**src/rtl/output_synchronizer_rr.sv**
```systemverilog
// output_synchronizer_rr
// Chooses the word that drives the node output link. Candidates are the ready
// peripheral words, picked round-robin, and the scheduler's next_task.
// The chosen word is held in a register under a valid/ready handshake. The
// peripheral that supplied an accepted word gets a one-hot acknowledge.
// A starvation guard stops busy peripherals from locking out a pending task.
module output_synchronizer_rr #(
   parameter int NUM_PERIPH   = 4,
   parameter int DATA_W       = 16,
   parameter int TASK_W       = 8,
   parameter int STATUS_LSB   = 8,
   parameter int STATUS_W     = 4,
   parameter int READY_CODE   = 1,
   parameter int STARVE_LIMIT = 3,
   localparam int SRC_W       = $clog2(NUM_PERIPH + 1)
) (
   input  logic                         clk,
   input  logic                         rst_n,
   input  logic [TASK_W-1:0]            next_task,
   input  logic                         next_task_valid,
   input  logic [NUM_PERIPH*DATA_W-1:0] periph_data,
   output logic [NUM_PERIPH-1:0]        periph_ack,
   output logic [DATA_W-1:0]            out,
   output logic                         out_valid,
   input  logic                         out_ready,
   output logic [SRC_W-1:0]             out_src
);

   // Pointer width must stay at least one bit, even with a single channel.
   localparam int PTR_W    = (NUM_PERIPH > 1) ? $clog2(NUM_PERIPH) : 1;
   localparam int STARVE_W = $clog2(STARVE_LIMIT + 1);

   localparam logic [SRC_W-1:0]    TASK_SRC  = SRC_W'(NUM_PERIPH);
   localparam logic [PTR_W-1:0]    PTR_RESET = PTR_W'(NUM_PERIPH - 1);
   localparam logic [STARVE_W-1:0] STARVE_MAX = STARVE_W'(STARVE_LIMIT);

   typedef enum logic [0:0] {
      ST_IDLE = 1'b0,
      ST_HOLD = 1'b1
   } state_t;

   // A channel is ready only when its status field equals READY_CODE.
   // Every other bit of the word is ignored for this test.
   function automatic logic word_is_ready(input logic [DATA_W-1:0] word);
      return (word[STATUS_LSB +: STATUS_W] == STATUS_W'(READY_CODE));
   endfunction

   // Descending round-robin search that starts at ptr and wraps from 0 to
   // NUM_PERIPH-1. The result MSB is a found flag. The low bits hold the
   // winning channel.
   function automatic logic [PTR_W:0] rr_pick(input logic [NUM_PERIPH-1:0] rdy,
                                              input logic [PTR_W-1:0]      ptr);
      logic [PTR_W:0] res;
      int             cand;
      res = {1'b0, {PTR_W{1'b0}}};
      for (int k = 0; k < NUM_PERIPH; k++) begin
         cand = int'(ptr) - k;
         if (cand < 0) begin
            cand = cand + NUM_PERIPH;
         end else begin
            cand = cand;
         end
         if (!res[PTR_W] && rdy[cand[PTR_W-1:0]]) begin
            res = {1'b1, cand[PTR_W-1:0]};
         end else begin
            res = res;
         end
      end
      return res;
   endfunction

   // After a peripheral word is accepted, the next search starts just below
   // the channel that won. The value wraps modulo NUM_PERIPH.
   function automatic logic [PTR_W-1:0] ptr_after(input logic [SRC_W-1:0] src);
      if (src == {SRC_W{1'b0}}) begin
         return PTR_RESET;
      end else begin
         return PTR_W'(src - SRC_W'(1));
      end
   endfunction

   state_t                  state_q, state_d;
   logic [DATA_W-1:0]       out_q, out_d;
   logic                    out_valid_q, out_valid_d;
   logic [SRC_W-1:0]        out_src_q, out_src_d;
   logic [PTR_W-1:0]        ptr_q, ptr_d;
   logic [STARVE_W-1:0]     starve_q, starve_d;

   logic [NUM_PERIPH-1:0]   ready_s;
   logic [PTR_W:0]          pick_s;
   logic                    grant_found_s;
   logic [PTR_W-1:0]        grant_idx_s;
   logic [DATA_W-1:0]       grant_word_s;
   logic [DATA_W-1:0]       task_word_s;
   logic                    starve_hit_s;
   logic [NUM_PERIPH-1:0]   periph_ack_s;

   // Build the per-channel ready vector from the status fields.
   always_comb begin
      ready_s = {NUM_PERIPH{1'b0}};
      for (int i = 0; i < NUM_PERIPH; i++) begin
         ready_s[i] = word_is_ready(periph_data[i*DATA_W +: DATA_W]);
      end
   end

   // Find the round-robin winner and gather the candidate words.
   always_comb begin
      pick_s        = rr_pick(ready_s, ptr_q);
      grant_found_s = pick_s[PTR_W];
      grant_idx_s   = pick_s[PTR_W-1:0];
      grant_word_s  = periph_data[int'(grant_idx_s)*DATA_W +: DATA_W];
      task_word_s   = DATA_W'(next_task);
      starve_hit_s  = (starve_q == STARVE_MAX) && next_task_valid;
   end

   // Next-state logic: choose in IDLE, hold until the handshake in HOLD.
   always_comb begin
      state_d     = state_q;
      out_d       = out_q;
      out_valid_d = out_valid_q;
      out_src_d   = out_src_q;
      ptr_d       = ptr_q;
      starve_d    = starve_q;
      case (state_q)
         ST_IDLE: begin
            if (starve_hit_s) begin
               // A pending task has waited through STARVE_LIMIT grants, so it
               // goes ahead of the ready peripherals.
               out_d       = task_word_s;
               out_src_d   = TASK_SRC;
               out_valid_d = 1'b1;
               starve_d    = {STARVE_W{1'b0}};
               state_d     = ST_HOLD;
            end else if (grant_found_s) begin
               out_d       = grant_word_s;
               out_src_d   = SRC_W'(grant_idx_s);
               out_valid_d = 1'b1;
               state_d     = ST_HOLD;
               if (!next_task_valid) begin
                  starve_d = {STARVE_W{1'b0}};
               end else if (starve_q == STARVE_MAX) begin
                  starve_d = starve_q;
               end else begin
                  starve_d = starve_q + STARVE_W'(1);
               end
            end else if (next_task_valid) begin
               out_d       = task_word_s;
               out_src_d   = TASK_SRC;
               out_valid_d = 1'b1;
               starve_d    = {STARVE_W{1'b0}};
               state_d     = ST_HOLD;
            end else begin
               // Nothing to send. out keeps its last value.
               out_valid_d = 1'b0;
            end
         end
         ST_HOLD: begin
            if (out_ready) begin
               out_valid_d = 1'b0;
               state_d     = ST_IDLE;
               if (out_src_q < TASK_SRC) begin
                  ptr_d = ptr_after(out_src_q);
               end else begin
                  // An accepted task does not move the pointer.
                  ptr_d = ptr_q;
               end
            end else begin
               state_d = ST_HOLD;
            end
         end
         default: begin
            state_d     = ST_IDLE;
            out_valid_d = 1'b0;
         end
      endcase
   end

   // State and output registers with synchronous active-low reset.
   always_ff @(posedge clk) begin
      if (!rst_n) begin
         state_q     <= ST_IDLE;
         out_q       <= {DATA_W{1'b0}};
         out_valid_q <= 1'b0;
         out_src_q   <= {SRC_W{1'b0}};
         ptr_q       <= PTR_RESET;
         starve_q    <= {STARVE_W{1'b0}};
      end else begin
         state_q     <= state_d;
         out_q       <= out_d;
         out_valid_q <= out_valid_d;
         out_src_q   <= out_src_d;
         ptr_q       <= ptr_d;
         starve_q    <= starve_d;
      end
   end

   // The acknowledge pulses in the accept cycle of a peripheral word.
   // It is held off while reset is asserted, because reset discards the word.
   always_comb begin
      periph_ack_s = {NUM_PERIPH{1'b0}};
      for (int i = 0; i < NUM_PERIPH; i++) begin
         if (rst_n && (state_q == ST_HOLD) && out_valid_q && out_ready &&
             (out_src_q == SRC_W'(i))) begin
            periph_ack_s[i] = 1'b1;
         end else begin
            periph_ack_s[i] = 1'b0;
         end
      end
   end

   assign periph_ack = periph_ack_s;
   assign out        = out_q;
   assign out_valid  = out_valid_q;
   assign out_src    = out_src_q;

endmodule
```
**config.mk**
```make
export PLATFORM = ihp-sg13g2
export DESIGN_NAME = output_synchronizer_rr
export DESIGN_NICKNAME = d
export VERILOG_FILES = /design/src/rtl/output_synchronizer_rr.sv
export SDC_FILE = /design/constraint.sdc
export NUM_CORES = 1
export LEC_CHECK = 0
export BUFFER_PORTS_ARGS = -buffer_cell sg13g2_buf_2
export CORE_MARGIN = 18
export CORE_UTILIZATION = 42
export CTS_CLUSTER_SIZE = 8
export DETAILED_ROUTE_END_ITERATION = 16
export PLACE_DENSITY_LB_ADDON = 0.08
export SLEW_MARGIN = 0
export SYNTH_ARGS = -nofsm -noshare
export SYNTH_HDL_FRONTEND = slang
export SYNTH_SLANG_ARGS = --single-unit
export TNS_END_PERCENT = 20
```
**constraint.sdc**
```tcl
create_clock -name clk -period 1.34 [get_ports clk]
set_clock_uncertainty 0.1 [all_clocks]
set_input_delay 0.268 -clock clk [delete_from_list [all_inputs] [get_ports clk]]
set_output_delay 0.268 -clock clk [all_outputs]
set_load 0.01 [all_outputs]
```
**ihp-sg13g2_excerpts/config.mk**
```make
# Some lines of ihp-sg13g2/config.mk
# The design's config.mk overrides what is set with ?=.
export DONT_USE_CELLS += \
sg13g2_lgcp_1 \
sg13g2_sighold \
sg13g2_slgcp_1 \
sg13g2_dfrbp_2
export CORE_MARGIN ?= 17.5
export PLACE_DENSITY ?= 0.65
export MIN_ROUTING_LAYER    ?= Metal2
export MAX_ROUTING_LAYER    ?= Metal5
```
**ihp-sg13g2_excerpts/tech.lef**
```lef
# Some lines of ihp-sg13g2/lef/sg13g2_tech.lef
LAYER Metal2
  TYPE ROUTING ;
  DIRECTION VERTICAL ;
  PITCH 0.48 ;
  WIDTH 0.20 ;
END Metal2
LAYER Metal3
  TYPE ROUTING ;
  DIRECTION HORIZONTAL ;
  PITCH 0.42 ;
  WIDTH 0.20 ;
END Metal3
LAYER Metal4
  TYPE ROUTING ;
  DIRECTION VERTICAL ;
  PITCH 0.48 ;
  WIDTH 0.20 ;
END Metal4
LAYER Metal5
  TYPE ROUTING ;
  DIRECTION HORIZONTAL ;
  PITCH 0.42 ;
  WIDTH 0.20 ;
END Metal5
# Some lines of ihp-sg13g2/lef/sg13g2_stdcell.lef
SITE CoreSite
  CLASS CORE ;
  SIZE 0.48 BY 3.78 ;
END CoreSite
```
**ihp-sg13g2_excerpts/setRC.tcl**
```tcl
# Some lines of ihp-sg13g2/setRC.tcl
# kohm/um and pF/um, for estimates until the routed wires are extracted.
set_layer_rc -layer Metal2 -resistance 2.53519E-03 -capacitance 1.69121E-04
set_layer_rc -layer Metal3 -resistance 1.54329E-03 -capacitance 1.82832E-04
set_layer_rc -layer Metal4 -resistance 6.31424E-04 -capacitance 1.66454E-04
set_layer_rc -layer Metal5 -resistance 6.84051E-04 -capacitance 8.57431E-05
set_wire_rc -signal -resistance 2.07259E-03 -capacitance 1.73072E-04
set_wire_rc -clock -resistance 2.48603E-03 -capacitance 1.44812E-04
```
**ihp-sg13g2_excerpts/cells.lib**
```liberty
/* An excerpt, not the whole library; the values are those that the flow read. It holds, for a
   selection of cell families, the type with the most total area after synthesis (run 1). Some cells
   of the worst setup path after layout (run 1) are included. Delay tables are given for some arcs
   of that path, cut to the rows and columns near its slews and loads. Of an arc's conditions, only
   those that set its delay on the path are kept. The other tables are samples, cut to their first
   index points. Other cells, attributes and tables are omitted. */
/* ihp-sg13g2/lib/sg13g2_stdcell_typ_1p20V_25C.lib */
library (sg13g2_stdcell_typ_1p20V_25C) {
  delay_model : table_lookup;
  capacitive_load_unit (1,pf);
  leakage_power_unit : "1pW";
  time_unit : "1ns";
  voltage_unit : "1V";
  input_threshold_pct_fall : 50;
  input_threshold_pct_rise : 50;
  nom_temperature : 25;
  nom_voltage : 1.2;
  output_threshold_pct_fall : 50;
  output_threshold_pct_rise : 50;
  slew_lower_threshold_pct_fall : 20;
  slew_lower_threshold_pct_rise : 20;
  slew_upper_threshold_pct_fall : 80;
  slew_upper_threshold_pct_rise : 80;
  operating_conditions (sg13g2_stdcell_typ_1p20V_25C) {
    process : 1;
    temperature : 25;
    voltage : 1.2;
  }
  lu_table_template (TIMING_DELAY_7x7ds1) {
    variable_1 : input_net_transition;
    variable_2 : total_output_net_capacitance;
  }
  power_lut_template (passive_POWER_7x1ds1) {
    variable_1 : input_transition_time;
  }
  cell (sg13g2_a22oi_1) {
    area : 10.8486;
    cell_leakage_power : 138.865;
    pin (Y) {
      direction : "output";
      function : "!((A1*A2)+(B1*B2))";
      max_capacitance : 0.3;
      timing () {
        related_pin : "A2";
        timing_sense : negative_unate;
        timing_type : combinational;
        when : "(A1 * B1)";
        cell_fall (TIMING_DELAY_7x7ds1) {
          index_1 ("0.0186, 0.0966, 0.174");
          index_2 ("0.001, 0.0234");
          values ( \
            "0.0483823, 0.143352", \
            "0.0785711, 0.180684", \
            "0.0991092, 0.213344" \
          );
        }
      }
    }
    pin (A1) {
      direction : "input";
      capacitance : 0.00310361;
      rise_capacitance : 0.00308057;
      fall_capacitance : 0.00312665;
    }
    pin (A2) {
      direction : "input";
      capacitance : 0.00309569;
      rise_capacitance : 0.00314706;
      fall_capacitance : 0.00304433;
    }
    pin (B1) {
      direction : "input";
      capacitance : 0.00303787;
      rise_capacitance : 0.00317505;
      fall_capacitance : 0.0029007;
    }
    pin (B2) {
      direction : "input";
      capacitance : 0.00301539;
      rise_capacitance : 0.00307879;
      fall_capacitance : 0.002952;
    }
  }
  cell (sg13g2_buf_2) {
    area : 9.072;
    pin (X) {
      direction : "output";
      function : "A";
      max_capacitance : 0.6;
      timing () {
        related_pin : "A";
        timing_sense : positive_unate;
        timing_type : combinational;
        cell_rise (TIMING_DELAY_7x7ds1) {
          index_1 ("0.0186, 0.0966, 0.174");
          index_2 ("0.001, 0.0468");
          values ( \
            "0.0560683, 0.126202", \
            "0.0935084, 0.164723", \
            "0.117733, 0.190429" \
          );
        }
      }
    }
    pin (A) {
      direction : "input";
      capacitance : 0.00261926;
      rise_capacitance : 0.002663;
      fall_capacitance : 0.00257552;
    }
  }
  cell (sg13g2_dfrbpq_1) {
    area : 48.9888;
    cell_leakage_power : 510.516;
    pin (Q) {
      direction : "output";
      function : "IQ";
      max_capacitance : 0.3;
    }
    pin (CLK) {
      direction : "input";
      capacitance : 0.00276968;
      rise_capacitance : 0.00296935;
      fall_capacitance : 0.00253673;
      internal_power () {
        rise_power (passive_POWER_7x1ds1) {
          index_1 ("0.0186, 0.0966");
          values ( \
            "0.0110468, 0.0106605" \
          );
        }
      }
    }
    pin (D) {
      direction : "input";
      capacitance : 0.00141962;
      rise_capacitance : 0.00140953;
      fall_capacitance : 0.00142972;
    }
    pin (RESET_B) {
      direction : "input";
      capacitance : 0.00508666;
      rise_capacitance : 0.00509659;
      fall_capacitance : 0.00507838;
    }
    ff (IQ,IQN) {
      clear : "RESET_B'";
      clocked_on : "CLK";
      next_state : "D";
    }
  }
  cell (sg13g2_mux2_1) {
    area : 18.144;
    cell_leakage_power : 246.339;
    pin (X) {
      direction : "output";
      function : "(!S*A0)+(S*A1)";
      max_capacitance : 0.3;
    }
    pin (A0) {
      direction : "input";
      capacitance : 0.00278055;
      rise_capacitance : 0.00282301;
      fall_capacitance : 0.00273808;
    }
    pin (A1) {
      direction : "input";
      capacitance : 0.00288461;
      rise_capacitance : 0.0029269;
      fall_capacitance : 0.00284232;
    }
    pin (S) {
      direction : "input";
      capacitance : 0.00505031;
      rise_capacitance : 0.00509659;
      fall_capacitance : 0.00500403;
    }
  }
  cell (sg13g2_nand2_1) {
    area : 7.2576;
    cell_leakage_power : 81.2456;
    pin (Y) {
      direction : "output";
      function : "!(A*B)";
      max_capacitance : 0.3;
      timing () {
        related_pin : "B";
        timing_sense : negative_unate;
        timing_type : combinational;
        cell_fall (TIMING_DELAY_7x7ds1) {
          index_1 ("0.0966, 0.174, 0.3294");
          index_2 ("0.001, 0.0234, 0.039");
          values ( \
            "0.0596944, 0.16506, 0.229528", \
            "0.0739712, 0.196359, 0.264002", \
            "0.0923331, 0.247586, 0.323694" \
          );
        }
      }
    }
    pin (A) {
      direction : "input";
      capacitance : 0.00288593;
      rise_capacitance : 0.00292764;
      fall_capacitance : 0.00284422;
    }
    pin (B) {
      direction : "input";
      capacitance : 0.00297812;
      rise_capacitance : 0.00309603;
      fall_capacitance : 0.0028602;
    }
  }
  cell (sg13g2_nor2_1) {
    area : 7.2576;
    pin (Y) {
      direction : "output";
      function : "!(A+B)";
      max_capacitance : 0.3;
      timing () {
        related_pin : "A";
        timing_sense : negative_unate;
        timing_type : combinational;
        cell_rise (TIMING_DELAY_7x7ds1) {
          index_1 ("0.0186, 0.0966, 0.174");
          index_2 ("0.001, 0.0234");
          values ( \
            "0.0419479, 0.172917", \
            "0.0656106, 0.20404", \
            "0.078468, 0.231196" \
          );
        }
      }
    }
    pin (A) {
      direction : "input";
      capacitance : 0.00304068;
      rise_capacitance : 0.00301218;
      fall_capacitance : 0.00306918;
    }
    pin (B) {
      direction : "input";
      capacitance : 0.00291906;
      rise_capacitance : 0.00299277;
      fall_capacitance : 0.00284534;
    }
  }
  cell (sg13g2_o21ai_1) {
    area : 9.072;
    cell_leakage_power : 126.64;
    pin (Y) {
      direction : "output";
      function : "!((A1+A2)*B1)";
      max_capacitance : 0.3;
      timing () {
        related_pin : "B1";
        timing_sense : negative_unate;
        timing_type : combinational;
        when : "(!A1 * A2)";
        cell_rise (TIMING_DELAY_7x7ds1) {
          index_1 ("0.0186, 0.0966");
          index_2 ("0.001, 0.0234");
          values ( \
            "0.0262113, 0.103863", \
            "0.049992, 0.147256" \
          );
        }
      }
    }
    pin (A1) {
      direction : "input";
      capacitance : 0.00337155;
      rise_capacitance : 0.00346418;
      fall_capacitance : 0.00327892;
    }
    pin (A2) {
      direction : "input";
      capacitance : 0.0033406;
      rise_capacitance : 0.00352754;
      fall_capacitance : 0.00315366;
    }
    pin (B1) {
      direction : "input";
      capacitance : 0.00320963;
      rise_capacitance : 0.00329962;
      fall_capacitance : 0.00311964;
    }
  }
}
```
# Use of the excerpt's cells after synthesis (run 1)

Instances and area:

| cell type                     | number | total area (um^2) |
|---|---|---|
| dfrbpq_1                      | 22     | 1077.8 |
| mux2_1                        | 23     | 417.3 |
| a22oi_1                       | 17     | 184.4 |
| nand2_1                       | 22     | 159.7 |
| o21ai_1                       | 14     | 127.0 |
| nor2_1                        | 15     | 108.9 |
| buf_2                         | 4      | 36.3 |
| types not in the excerpt (22) | 67     | 702.2 |
| total                         | 184    | 2813.5 |

# Worst setup path after layout (run 1), arc by arc

Loads are pin plus wire capacitance. Wire resistance can move a delay away from a plain table lookup.

Kind: input port to flip-flop
Input arrival: 0.2680 ns

Arcs:

| cell type | arc     | transitions  | wire delay to the input (ns) | input slew (ns) | output load (pF) | arc delay (ns) |
|---|---|---|---|---|---|---|
| buf_2     | A -> X  | fall -> fall | 0.0001                       | 0.0001          | 0.0039           | 0.0564 |
| nor2_1    | A -> Y  | fall -> rise | 0.0000                       | 0.0192          | 0.0105           | 0.0975 |
| nand2_1   | B -> Y  | rise -> fall | 0.0000                       | 0.1035          | 0.0048           | 0.0790 |
| a221oi_1  | B2 -> Y | fall -> rise | 0.0000                       | 0.0468          | 0.0058           | 0.1605 |
| o21ai_1   | A1 -> Y | rise -> fall | 0.0001                       | 0.1389          | 0.0033           | 0.0937 |
| buf_2     | A -> X  | fall -> fall | 0.0000                       | 0.0520          | 0.0257           | 0.1098 |
| nor4_2    | B -> Y  | fall -> rise | 0.0005                       | 0.0517          | 0.0091           | 0.1660 |
| buf_2     | A -> X  | rise -> rise | 0.0001                       | 0.1367          | 0.0313           | 0.1534 |
| a22oi_1   | A2 -> Y | rise -> fall | 0.0003                       | 0.0754          | 0.0046           | 0.0862 |
| o21ai_1   | B1 -> Y | fall -> rise | 0.0000                       | 0.0570          | 0.0039           | 0.0493 |

Arrival time: 1.3210 ns
Data required time: 1.2949 ns
Setup slack: -0.0261 ns

==> results of run 1 <==
[state kept, by name (all words and copies together) (netlist names)]
| register | cells |
|---|---|
| starve_q | 2 |
| out_valid | 1 |
| out | 13 |
| ptr_q | 2 |
| out_src | 3 |
| state_q | 1 |
[path summary, 6_finish.rpt]
path,start,endpoint,cells past startpoint
max,periph_data[42],out[4]$_SDFFE_PN0P_,10
min,rst_n,ptr_q[0]$_SDFFE_PN1P_,2
max reg2reg,ptr_q[0]$_SDFFE_PN1P_,out[4]$_SDFFE_PN0P_,7
min reg2reg,out[12]$_SDFFE_PN0P_,out[12]$_SDFFE_PN0P_,2
[stage by stage]
step,hold WS [ns],TNS [ns],area (um^2),power [uW]
finish,0.169,-0.122,4290,1620
global route,0.173,-1.08,4290,1690
CTS,0.167,-0.0529,4230,1620
detailed placement,0.176,-2.87,4110,1330
global placement,0.171,-2.72,4110,1330
floorplan,0.186,-0.445,3010,1160
[cells by family (layout without fill, tap and decap cells)]
group,count (synthesis),in the layout,share of synthesized area [%]
buf+inv,19,152,6.13
xor+xnor,1,1,0.516
compound gates,47,47,16.9
other cells,2,25,0.516
simple gates,69,69,22.1
mux,24,24,15.5
flops,22,22,38.3
[area by class of cell]
type | instances | area, um^2 | area share (%)
inverter | 7 | 38.1 | 0.887
clock inverter | 2 | 10.9 | 0.253
clock buffer | 5 | 72.6 | 1.69
tie | 25 | 181 | 4.22
timing repair buffer | 138 | 1350 | 31.4
multi-input combinational | 141 | 1570 | 36.5
sequential | 22 | 1080 | 25.1
[cells in the final DEF, fill, tap and decap left out, drive strengths merged, types with 4 or more instances in the layout]
| master | instances |
|---|---|
| buf | 143 |
| mux2 | 24 |
| dfrbpq | 22 |
| tiehi | 22 |
| nand2 | 22 |
| a22oi | 17 |
| nor2 | 16 |
| o21ai | 14 |
| a21oi | 12 |
| inv | 9 |
| and3 | 8 |
| nand3 | 7 |
| nor2b | 5 |
| nor3 | 4 |
| and2 | 4 |
[what timing repair did]
item                                    4_1_cts  5_1_grt
gates resized for setup                       2        6
hold endpoints to repair                      0        0
endpoints found under the setup margin        9       17
setup buffers                                 3        2
cloned                                        0        0
pin swaps                                    12       12
[metal layers]
metal	track usage, %	vias up	share of wire [%]
Metal1	-	958	-
Metal5	0	-	0
Metal3	11.6	28	46
Metal4	0.206	0	2.0
Metal2	18.0	740	52
[power groups by stage]
stage               combinational (uW)  sequential [uW]  clock [uW]
finish                             374              962         281
global route                       411              965         318
CTS                                367              961         295
detailed placement                 360              973           0
global placement                   357              972           0
floorplan                          177              980           0
[critical path, delay by kind of cell]
kind                   cells  cell delay [ns]
buffers and inverters      3             0.32
and+or+nand+nor            3             0.35
AOI/OAI and AO/OA          4             0.39
==> impl_metrics.py, run 1 <==
metrics = {
    "setup_path": {
        "critPathKind": "in -> reg",
        "cp_max_fo": 7,
        "crit_top_cell": "buf_2",
        "startpoint_type": "primary input",
        "max_stage_delay_ns": 0.17,
        "cp.required_ns": 1.29,
        "path_cells": "buf_2 > nor2_1 > nand2_1 > a221oi_1 > o21ai_1 > buf_2 > nor4_2 > buf_2 > a22oi_1 > o21ai_1",
        "arrival_ns": 1.32,
        "r2r_slack_ns": 0.05,
        "slowest_stage": "nor4_2",
        "endpoint_kind": "flop",
    },
    "final_layout": {
        "area_delta_synth_final_pct": 52.6,
        "final_cells": 340,
        "num-fill-cells": 347,
        "nNetsFinal": 416,
        "num_antenna_cells": 0,
        "drive_gt1_share_pct": 36.8,
        "fin_util_pct": 66.3,
    },
    "grt": {
        "grt_overflow_total": 0,
        "grt_usage_pct": 7.25,
        "antenna_found_initial": 0,
        "grt_first_pass_wirelength_mm": 11.3,
        "grt_pass1_vias": 1826,
        "grt_max_degree": 9,
    },
    "routing": {
        "wl_metal3_mm": 3.40,
        "wl_metal2_mm": 3.89,
        "wl_mm": 7.44,
        "avgRoutedWirePerCell_um": 21.9,
        "vias_per_cell": 5.08,
        "wl_metal4_um": 150,
        "vias": 1726,
        "drtIter0Drc": 49,
        "ant_nets": 0,
        "dr.pass1.iters": 4,
        "drc": 0,
    },
    "sta": {
        "slew_headroom_pct": 93.0,
        "worst_slew_pin_slew_ns": 0.176,
        "fmax_mhz": 732,
        "post-route-period-util_pct": 102,
        "drv_fanout": 0,
        "finalSetupViolCount": 7,
        "post-route-min-period_ns": 1.37,
        "rsz0062_at_grt": "true",
        "hold_violations": 0,
        "layout_setup_ws_ns": -0.0261,
        "slew_viol_final": 0,
    },
    "flow_run": {
        "cap_viol_max_count": 0,
    },
    "synth": {
        "yosysMostFrequentCell": "mux2_1",
        "synth_common_cells": "23 x mux2_1, 22 x dfrbpq_1, 22 x nand2_1",
        "synth_top_area_share_pct": 38.3,
        "yosys_warnings": 1,
        "seq_area_frac_synth_pct": 38.3,
        "synthTopCellsByArea": "dfrbpq_1 38%, mux2_1 15%, a22oi_1 6.6%",
        "synth_cells": 184,
        "yosysTopAreaCell": "dfrbpq_1",
        "ys_ff_latch": 22,
        "avgSynthCellArea_um2": 15.3,
        "ys_types": 29,
        "synthFlopType": "dfrbpq_1",
        "synth_area_um2": 2810,
    },
    "run_status": {
        "status": "finished with violations",
        "violations": "setup timing",
    },
    "cts": {
        "htreeDepth": 2,
        "cts.reportedPaths.clkPinSlew_ns": 0.04,
        "hold_buffers": 0,
        "clk_latency_ns": 0.19,
        "cts_tree": "done",
        "cts_buffers": 5,
        "cts_buffer_depth": 2,
        "cts_sinks": 22,
        "cts-root-buf": "buf_4",
    },
    "floorplanning": {
        "pin_count": 100,
        "die_x_um": 118,
        "initial_core_util_pct": 43.4,
        "taps": 0,
        "rows": 21,
        "die_height_um": 118,
        "die_area_um2": 13900,
        "core_area_um2": 6480,
    },
    "power_and_ir_drop": {
        "power_density_nw_per_um2": 376,
        "p_int_uw": 1300,
        "p_sw_share_pct": 19.7,
        "ir_drop_mv": 6.57,
        "seqPwrFrac_pct": 59.5,
        "leakage_uw": 0.164,
        "clkPwrFrac_pct": 17.4,
        "power_frac_comb_pct": 23.1,
        "p_switching_uw": 318,
    },
    "min_path": {
        "hold_class": "in -> reg",
    },
    "placed_design": {
        "dp_cells": 328,
        "hpwl_mm": 6.45,
        "numPortBuffers": 96,
        "gp_congestion": 0.587,
        "pre_cts_ws_ns": -0.238,
    },
}
No activity file was read; power rests on OpenSTA's default activity.
==> run 2, diff against run 1 <==
--- a/config.mk
+++ b/config.mk
@@ -5,9 +5,10 @@
 export SDC_FILE = /design/constraint.sdc
 export NUM_CORES = 1
 export LEC_CHECK = 0
+export ABC_AREA = 1
 export BUFFER_PORTS_ARGS = -buffer_cell sg13g2_buf_2
 export CORE_MARGIN = 18
-export CORE_UTILIZATION = 42
+export CORE_UTILIZATION = 45
 export CTS_CLUSTER_SIZE = 8
 export DETAILED_ROUTE_END_ITERATION = 16
 export PLACE_DENSITY_LB_ADDON = 0.08
==> run 2 against run 1 <==
- critical path type is now reg -> reg
- non-clock buffer count grew 29
- via count grew 38%
- combinational power grew to 3.0 times the previous value
- register-to-register slack lost 0.31 ns
- design area grew 25%
- core utilization grew 3.5 points
- highest routed layer unchanged
- synthesized cell count grew 68%
- global-route usage grew 1.2 points
- final cell count grew 44%
- maximum frequency shrank 15%
- the run still ends with setup timing unresolved
==> impl_metrics.py, run 2 <==
metrics = {
    "run_status": {
        "status": "finished with violations",
        "violations": "setup timing",
    },
    "grt": {
        "antenna_found_initial": 0,
        "grt_pass1_vias": 2431,
        "grt_first_pass_wirelength_mm": 15.0,
        "grt_max_degree": 9,
        "grt_usage_pct": 8.43,
        "grt_overflow_total": 0,
    },
    "placed_design": {
        "dp_cells": 464,
        "gp_congestion": 0.537,
        "hpwl_mm": 7.87,
        "numPortBuffers": 96,
    },
    "final_layout": {
        "largest_reg_flops": 13,
        "final_common_cell": "buf_2",
        "drive_gt1_share_pct": 38.0,
        "most-common-layout-cells": "107 x buf_2, 68 x nand3_1, 50 x inv_1",
        "area_delta_synth_final_pct": 51.3,
        "final_cells": 489,
        "regArea_um2": 1080,
        "nNetsFinal": 565,
        "multi_input_area_um2": 1980,
        "num_antenna_cells": 0,
        "num-fill-cells": 441,
    },
    "synth": {
        "synth_common_cells": "68 x nand3_1, 54 x nand2_1, 53 x inv_1",
        "synth-xor-area-share_pct": 0.410,
        "synth_top_area_share_pct": 30.4,
        "yosys.area_share.simple_pct": 43.8,
        "avgSynthCellArea_um2": 11.5,
        "synth_compound_area_share_pct": 9.77,
        "synth_cells": 309,
        "yosysMostFrequentCell": "nand3_1",
        "yosys_warnings": 1,
        "synthTopCellsByArea": "dfrbpq_1 30%, nand3_1 17%, nand2_1 11%",
        "synth_area_um2": 3540,
        "ys_types": 24,
        "synthFlopType": "dfrbpq_1",
        "seq_area_frac_synth_pct": 30.4,
        "yosys-mux-area-fraction_pct": 0,
        "ys_ff_latch": 22,
        "synth_comb_area_leader": "simple AND/OR/NAND/NOR gates",
        "yosysTopAreaCell": "dfrbpq_1",
    },
    "floorplanning": {
        "initial_core_util_pct": 46.1,
        "taps": 0,
        "die_height_um": 125,
        "rows": 23,
        "die_area_um2": 15600,
        "pin_count": 100,
        "core_area_um2": 7680,
        "die_x_um": 125,
    },
    "cts": {
        "cts-root-buf": "buf_4",
        "cts_tree": "done",
        "htreeDepth": 2,
        "clk_latency_ns": 0.19,
        "cts_buffer_depth": 2,
        "hold_buffers": 0,
        "cts_buffers": 5,
        "cts.reportedPaths.clkPinSlew_ns": 0.05,
        "cts_sinks": 22,
    },
    "sta": {
        "layout_setup_ws_ns": -0.264,
        "slew_headroom_pct": 92.9,
        "post-route-min-period_ns": 1.60,
        "rsz0062_at_grt": "true",
        "post-route-period-util_pct": 120,
        "worst_slew_pin_slew_ns": 0.177,
        "fmax_mhz": 623,
        "drv_fanout": 0,
        "hold_violations": 0,
        "slew_viol_final": 0,
        "setup_tns_ns": -3.00,
        "finalSetupViolCount": 19,
    },
    "min_path": {
        "holdCritStartpoint": "rst_n",
        "holdPathStages": 2,
        "min_to": "ptr_q[1]$_SDFFE_PN1P_",
        "hold_class": "in -> reg",
    },
    "setup_path": {
        "arrival_ns": 1.57,
        "endpoint_kind": "flop",
        "reg2reg_to": "out_src[0]$_SDFFE_PN0P_",
        "crit_top_cell": "buf_1",
        "startpoint_type": "flop",
        "cp.required_ns": 1.31,
        "critPathTopFamily": "buffers and inverters",
        "r2r_cells": 18,
        "rr_startpoint": "ptr_q[0]$_SDFFE_PN1P_",
        "max_stage_delay_ns": 0.20,
        "crit_buf_inv": 11,
        "path_cells": "buf_8 > inv_8 > buf_2 > nand2_2 > nand2_2 > nand2_2 > buf_1 > nand2_2 > nand3_1 > buf_4 > buf_1 > buf_1 > buf_1 > buf_1 > buf_1 > buf_1 > nand4_1 > a21oi_1",
        "r2r_slack_ns": -0.26,
        "cp_max_fo": 8,
        "slowest_stage": "dfrbpq_2",
        "critPathKind": "reg -> reg",
    },
    "power_and_ir_drop": {
        "ir_drop_mv": 7.07,
        "leakage_uw": 0.173,
        "power_density_nw_per_um2": 456,
    },
    "routing": {
        "wl_mm": 9.61,
        "dr.pass1.iters": 4,
        "drtIter0Drc": 111,
        "ant_nets": 0,
        "vias": 2374,
        "drc": 0,
        "avgRoutedWirePerCell_um": 19.6,
        "vias_per_cell": 4.85,
    },
    "flow_run": {
        "cap_viol_max_count": 0,
    },
}
-- run 2: worst max-delay path by stage --
stage | startpoint | endpoint | slack, ns | cells past startpoint
floorplan | periph_data[40] | out[13]$_SDFFE_PN0P_ | -0.12 | 16
global placement | periph_data[40] | out[14]$_SDFFE_PN0P_ | -0.32 | 15
detailed placement | periph_data[8] | out[1]$_SDFFE_PN0P_ | -0.36 | 15
CTS | ptr_q[0]$_SDFFE_PN1P_ | out[1]$_SDFFE_PN0P_ | -0.23 | 14
global route | ptr_q[0]$_SDFFE_PN1P_ | out[1]$_SDFFE_PN0P_ | -0.41 | 13
finish | ptr_q[0]$_SDFFE_PN1P_ | out_src[0]$_SDFFE_PN0P_ | -0.26 | 18
-- run 2: cell type report --
| cell class | count | area share (%) |
|---|---|---|
| tie cells | 25 | 3.38 |
| repair buffers | 167 | 31.5 |
| clock buffers | 5 | 1.35 |
| multi-input cells | 213 | 37.0 |
| inverters | 55 | 6.36 |
| clock inverters | 2 | 0.203 |
| flip-flops and latches | 22 | 20.2 |
-- run 2: kinds of logic (layout without fill, tap and decap cells) --
family | Yosys count | after routing
and+or+nand+nor | 179 | 179
other | 2 | 25
xor gates and xnor gates | 1 | 1
buffers and inverters | 72 | 229
AOI/OAI and AO/OA | 33 | 33
DFF | 22 | 22
-- run 2: report_power, final --
group          internal (uW)  switching (uW)
Sequential              1010            41.5
Combinational            564             544
Clock                    142             147
Total                   1710             732
-- run 2: through the flow --
step / hold slack, ns / utilization (%) / area [um^2] / worst slack (ns) / power [uW]
after global routing: 0.152 / 69.8 / 5360 / -0.408 / 2610
after floorplan: 0.164 / - / 3760 / -0.118 / 1640
after detailed placement: 0.182 / 64.3 / 4940 / -0.357 / 2010
after global placement: 0.180 / 64.3 / 4940 / -0.324 / 1990
after CTS: 0.149 / 68.1 / 5230 / -0.226 / 2390
final: 0.154 / 69.8 / 5360 / -0.264 / 2450
-- run 2: what timing repair did --
action / CTS / global route
resized for setup: 21 / 17
endpoints found under the setup margin: 24 / 24
setup buffers: 13 / 5
pin swaps: 26 / 11
-- run 2: routing by layer --
metal   global-route usage [%]  up-vias  routed length (um)
Metal1                       -     1335                   -
Metal2                    23.4      983                5580
Metal3                    11.8       56                3720
Metal4                       0        0                 309
Metal5                       0        -                   0
-- run 2: worst reg2reg max path, stage by stage (launching register included) --
cell and delay (ns):
dfrbpq_2 0.20, buf_8 0.09, inv_8 0.03, buf_2 0.07, nand2_2 0.04, nand2_2 0.06
nand2_2 0.04, buf_1 0.08, nand2_2 0.05, nand3_1 0.04, buf_4 0.10, buf_1 0.07
buf_1 0.06, buf_1 0.06, buf_1 0.06, buf_1 0.07, buf_1 0.07, nand4_1 0.11
a21oi_1 0.08
==> run 3, diff against run 2 <==
--- a/config.mk
+++ b/config.mk
@@ -8,7 +8,7 @@
 export ABC_AREA = 1
 export BUFFER_PORTS_ARGS = -buffer_cell sg13g2_buf_2
 export CORE_MARGIN = 18
-export CORE_UTILIZATION = 45
+export CORE_UTILIZATION = 40
 export CTS_CLUSTER_SIZE = 8
 export DETAILED_ROUTE_END_ITERATION = 16
 export PLACE_DENSITY_LB_ADDON = 0.08
@@ -16,4 +16,3 @@
 export SYNTH_ARGS = -nofsm -noshare
 export SYNTH_HDL_FRONTEND = slang
 export SYNTH_SLANG_ARGS = --single-unit
-export TNS_END_PERCENT = 20
==> run 3 against run 2 <==
- via count up 0.93%
- die area up 8.8%
- non-clock buffer count is 10 lower
- register-to-register slack gained 0.03 ns
- critical path type unchanged
- clock power increased by 2%
- critical endpoint is now out[15]$_SDFFE_PN0P_
- the run still ends with setup timing unresolved
==> impl_metrics.py, run 3 (same netlist as run 2, synthesis figures left out) <==
metrics = {
    "final_layout": {
        "nNetsFinal": 555,
        "most-common-layout-cells": "106 x buf_2, 68 x nand3_1, 49 x inv_1",
        "num_antenna_cells": 0,
        "final_cell_area_um2": 5360,
        "num-fill-cells": 496,
        "fin_util_pct": 63.1,
        "multi_input_area_um2": 2040,
        "drive_gt1_share_pct": 41.3,
        "final_common_cell": "buf_2",
        "regArea_um2": 1080,
        "largest_reg_flops": 13,
        "area_delta_synth_final_pct": 51.2,
    },
    "routing": {
        "vias_per_cell": 5.00,
        "ant_nets": 0,
        "wl_mm": 9.79,
        "avgRoutedWirePerCell_um": 20.4,
        "dr.pass1.iters": 4,
        "drc": 0,
        "vias": 2396,
        "drtIter0Drc": 132,
    },
    "setup_path": {
        "arrival_ns": 1.55,
        "cp.required_ns": 1.32,
        "cp_max_fo": 8,
        "startpoint_type": "flop",
        "r2r_cells": 15,
        "endpoint_kind": "flop",
        "critPathKind": "reg -> reg",
    },
    "cts": {
        "cts-root-buf": "buf_4",
        "cts_buffer_depth": 2,
        "cts_sinks": 22,
        "cts.reportedPaths.clkPinSlew_ns": 0.05,
        "cts_buffers": 5,
        "clk_latency_ns": 0.19,
        "htreeDepth": 2,
        "cts_tree": "done",
    },
    "power_and_ir_drop": {
        "ir_drop_mv": 3.15,
        "leakage_uw": 0.226,
        "power_density_nw_per_um2": 461,
    },
    "sta": {
        "worst_slew_pin_slew_ns": 0.188,
        "fmax_mhz": 634,
        "setup_tns_ns": -2.84,
        "drv_fanout": 0,
        "post-route-min-period_ns": 1.58,
        "finalSetupViolCount": 19,
        "slew_headroom_pct": 92.5,
        "layout_setup_ws_ns": -0.237,
        "rsz0062_at_grt": "true",
        "hold_violations": 0,
        "post-route-period-util_pct": 118,
        "whs_ns": 0.150,
        "slew_viol_final": 0,
    },
    "placed_design": {
        "hpwl_mm": 8.10,
        "gp_congestion": 0.584,
        "dpl_cell_area_um2": 4900,
        "numPortBuffers": 96,
    },
    "floorplanning": {
        "die_area_um2": 16900,
        "initial_core_util_pct": 41.7,
        "core_area_um2": 8490,
        "rows": 24,
        "die_height_um": 130,
        "taps": 0,
        "die_x_um": 130,
        "pin_count": 100,
    },
    "grt": {
        "grt_first_pass_wirelength_mm": 15.3,
        "antenna_found_initial": 0,
        "grt_usage_pct": 7.86,
        "grt_pass1_vias": 2522,
        "grt_overflow_total": 0,
        "grt_max_degree": 9,
    },
    "flow_run": {
        "cap_viol_max_count": 0,
    },
    "run_status": {
        "status": "finished with violations",
        "violations": "setup timing",
    },
    "min_path": {
        "hold_class": "in -> reg",
        "holdPathStages": 2,
    },
}
run 3: cell types whose count changed in the layout (fill, tap and decap cells not counted), moves of 3 or more:
cell,previous run,this run
buf_1,40,32
buf_4,12,9
nand2_1,45,39
nand2_2,24,30
run 3: path summary, 6_finish.rpt:
| kind | startpoint | to | slack (ns) |
|---|---|---|---|
| max | ptr_q[0]$_SDFFE_PN1P_ | out[15]$_SDFFE_PN0P_ | -0.24 |
| min | rst_n | ptr_q[1]$_SDFFE_PN1P_ | 0.15 |
| max reg2reg | ptr_q[0]$_SDFFE_PN1P_ | out[15]$_SDFFE_PN0P_ | -0.24 |
| min reg2reg | state_q$_SDFF_PN0_ | out_valid$_SDFFE_PN0P_ | 0.21 |
run 3: layout make-up:
type | count | share of cell area, %
clock inverter | 2 | 0.203
sequential | 22 | 20.2
tie | 25 | 3.39
multi-input combinational | 213 | 38.0
inverter | 55 | 6.47
timing repair buffer | 157 | 30.4
clock buffer | 5 | 1.35
run 3: stage by stage:
step / setup slack (ns) / total power [uW] / instances
after CTS: -0.238 / 2390 / 473
after floorplan: -0.118 / 1640 / 332
after global placement: -0.339 / 1990 / 460
after detailed placement: -0.359 / 1990 / 460
after global routing: -0.387 / 2620 / 479
final: -0.237 / 2470 / 479
run 3: timing repair:
item	CTS	global route
gates resized for setup	32	23
setup buffers	6	7
pin swaps	36	14
hold buffers	0	0
setup endpoints to repair	24	24
run 3: critical path, cell delays in order, from the launching register on:
cell and delay (ns):
dfrbpq_2 0.21, xor2_1 0.15, buf_2 0.11, buf_1 0.07, nand2_1 0.06, nand2_1 0.04
nand2_1 0.05, nand3_1 0.09, nand2_2 0.10, buf_8 0.11, buf_2 0.07, nand2_1 0.04
nand3_1 0.09, nand2_1 0.06, nand2_2 0.05, a21oi_2 0.06
run 3: report_power, final:
group / switching [uW] / total, uW / internal [uW]
clock: 154 / 296 / 142
sequential: 44.2 / 1050 / 1010
combinational: 550 / 1120 / 569
total: 748 / 2470 / 1720
run 3: layer usage:
layer | wire length [um] | vias up | global-route usage, %
Metal2 | 5500 | 1035 | 20.7
Metal1 | - | 1315 | -
Metal5 | 0 | - | 0
Metal4 | 163 | 0 | 0
Metal3 | 4130 | 46 | 11.9
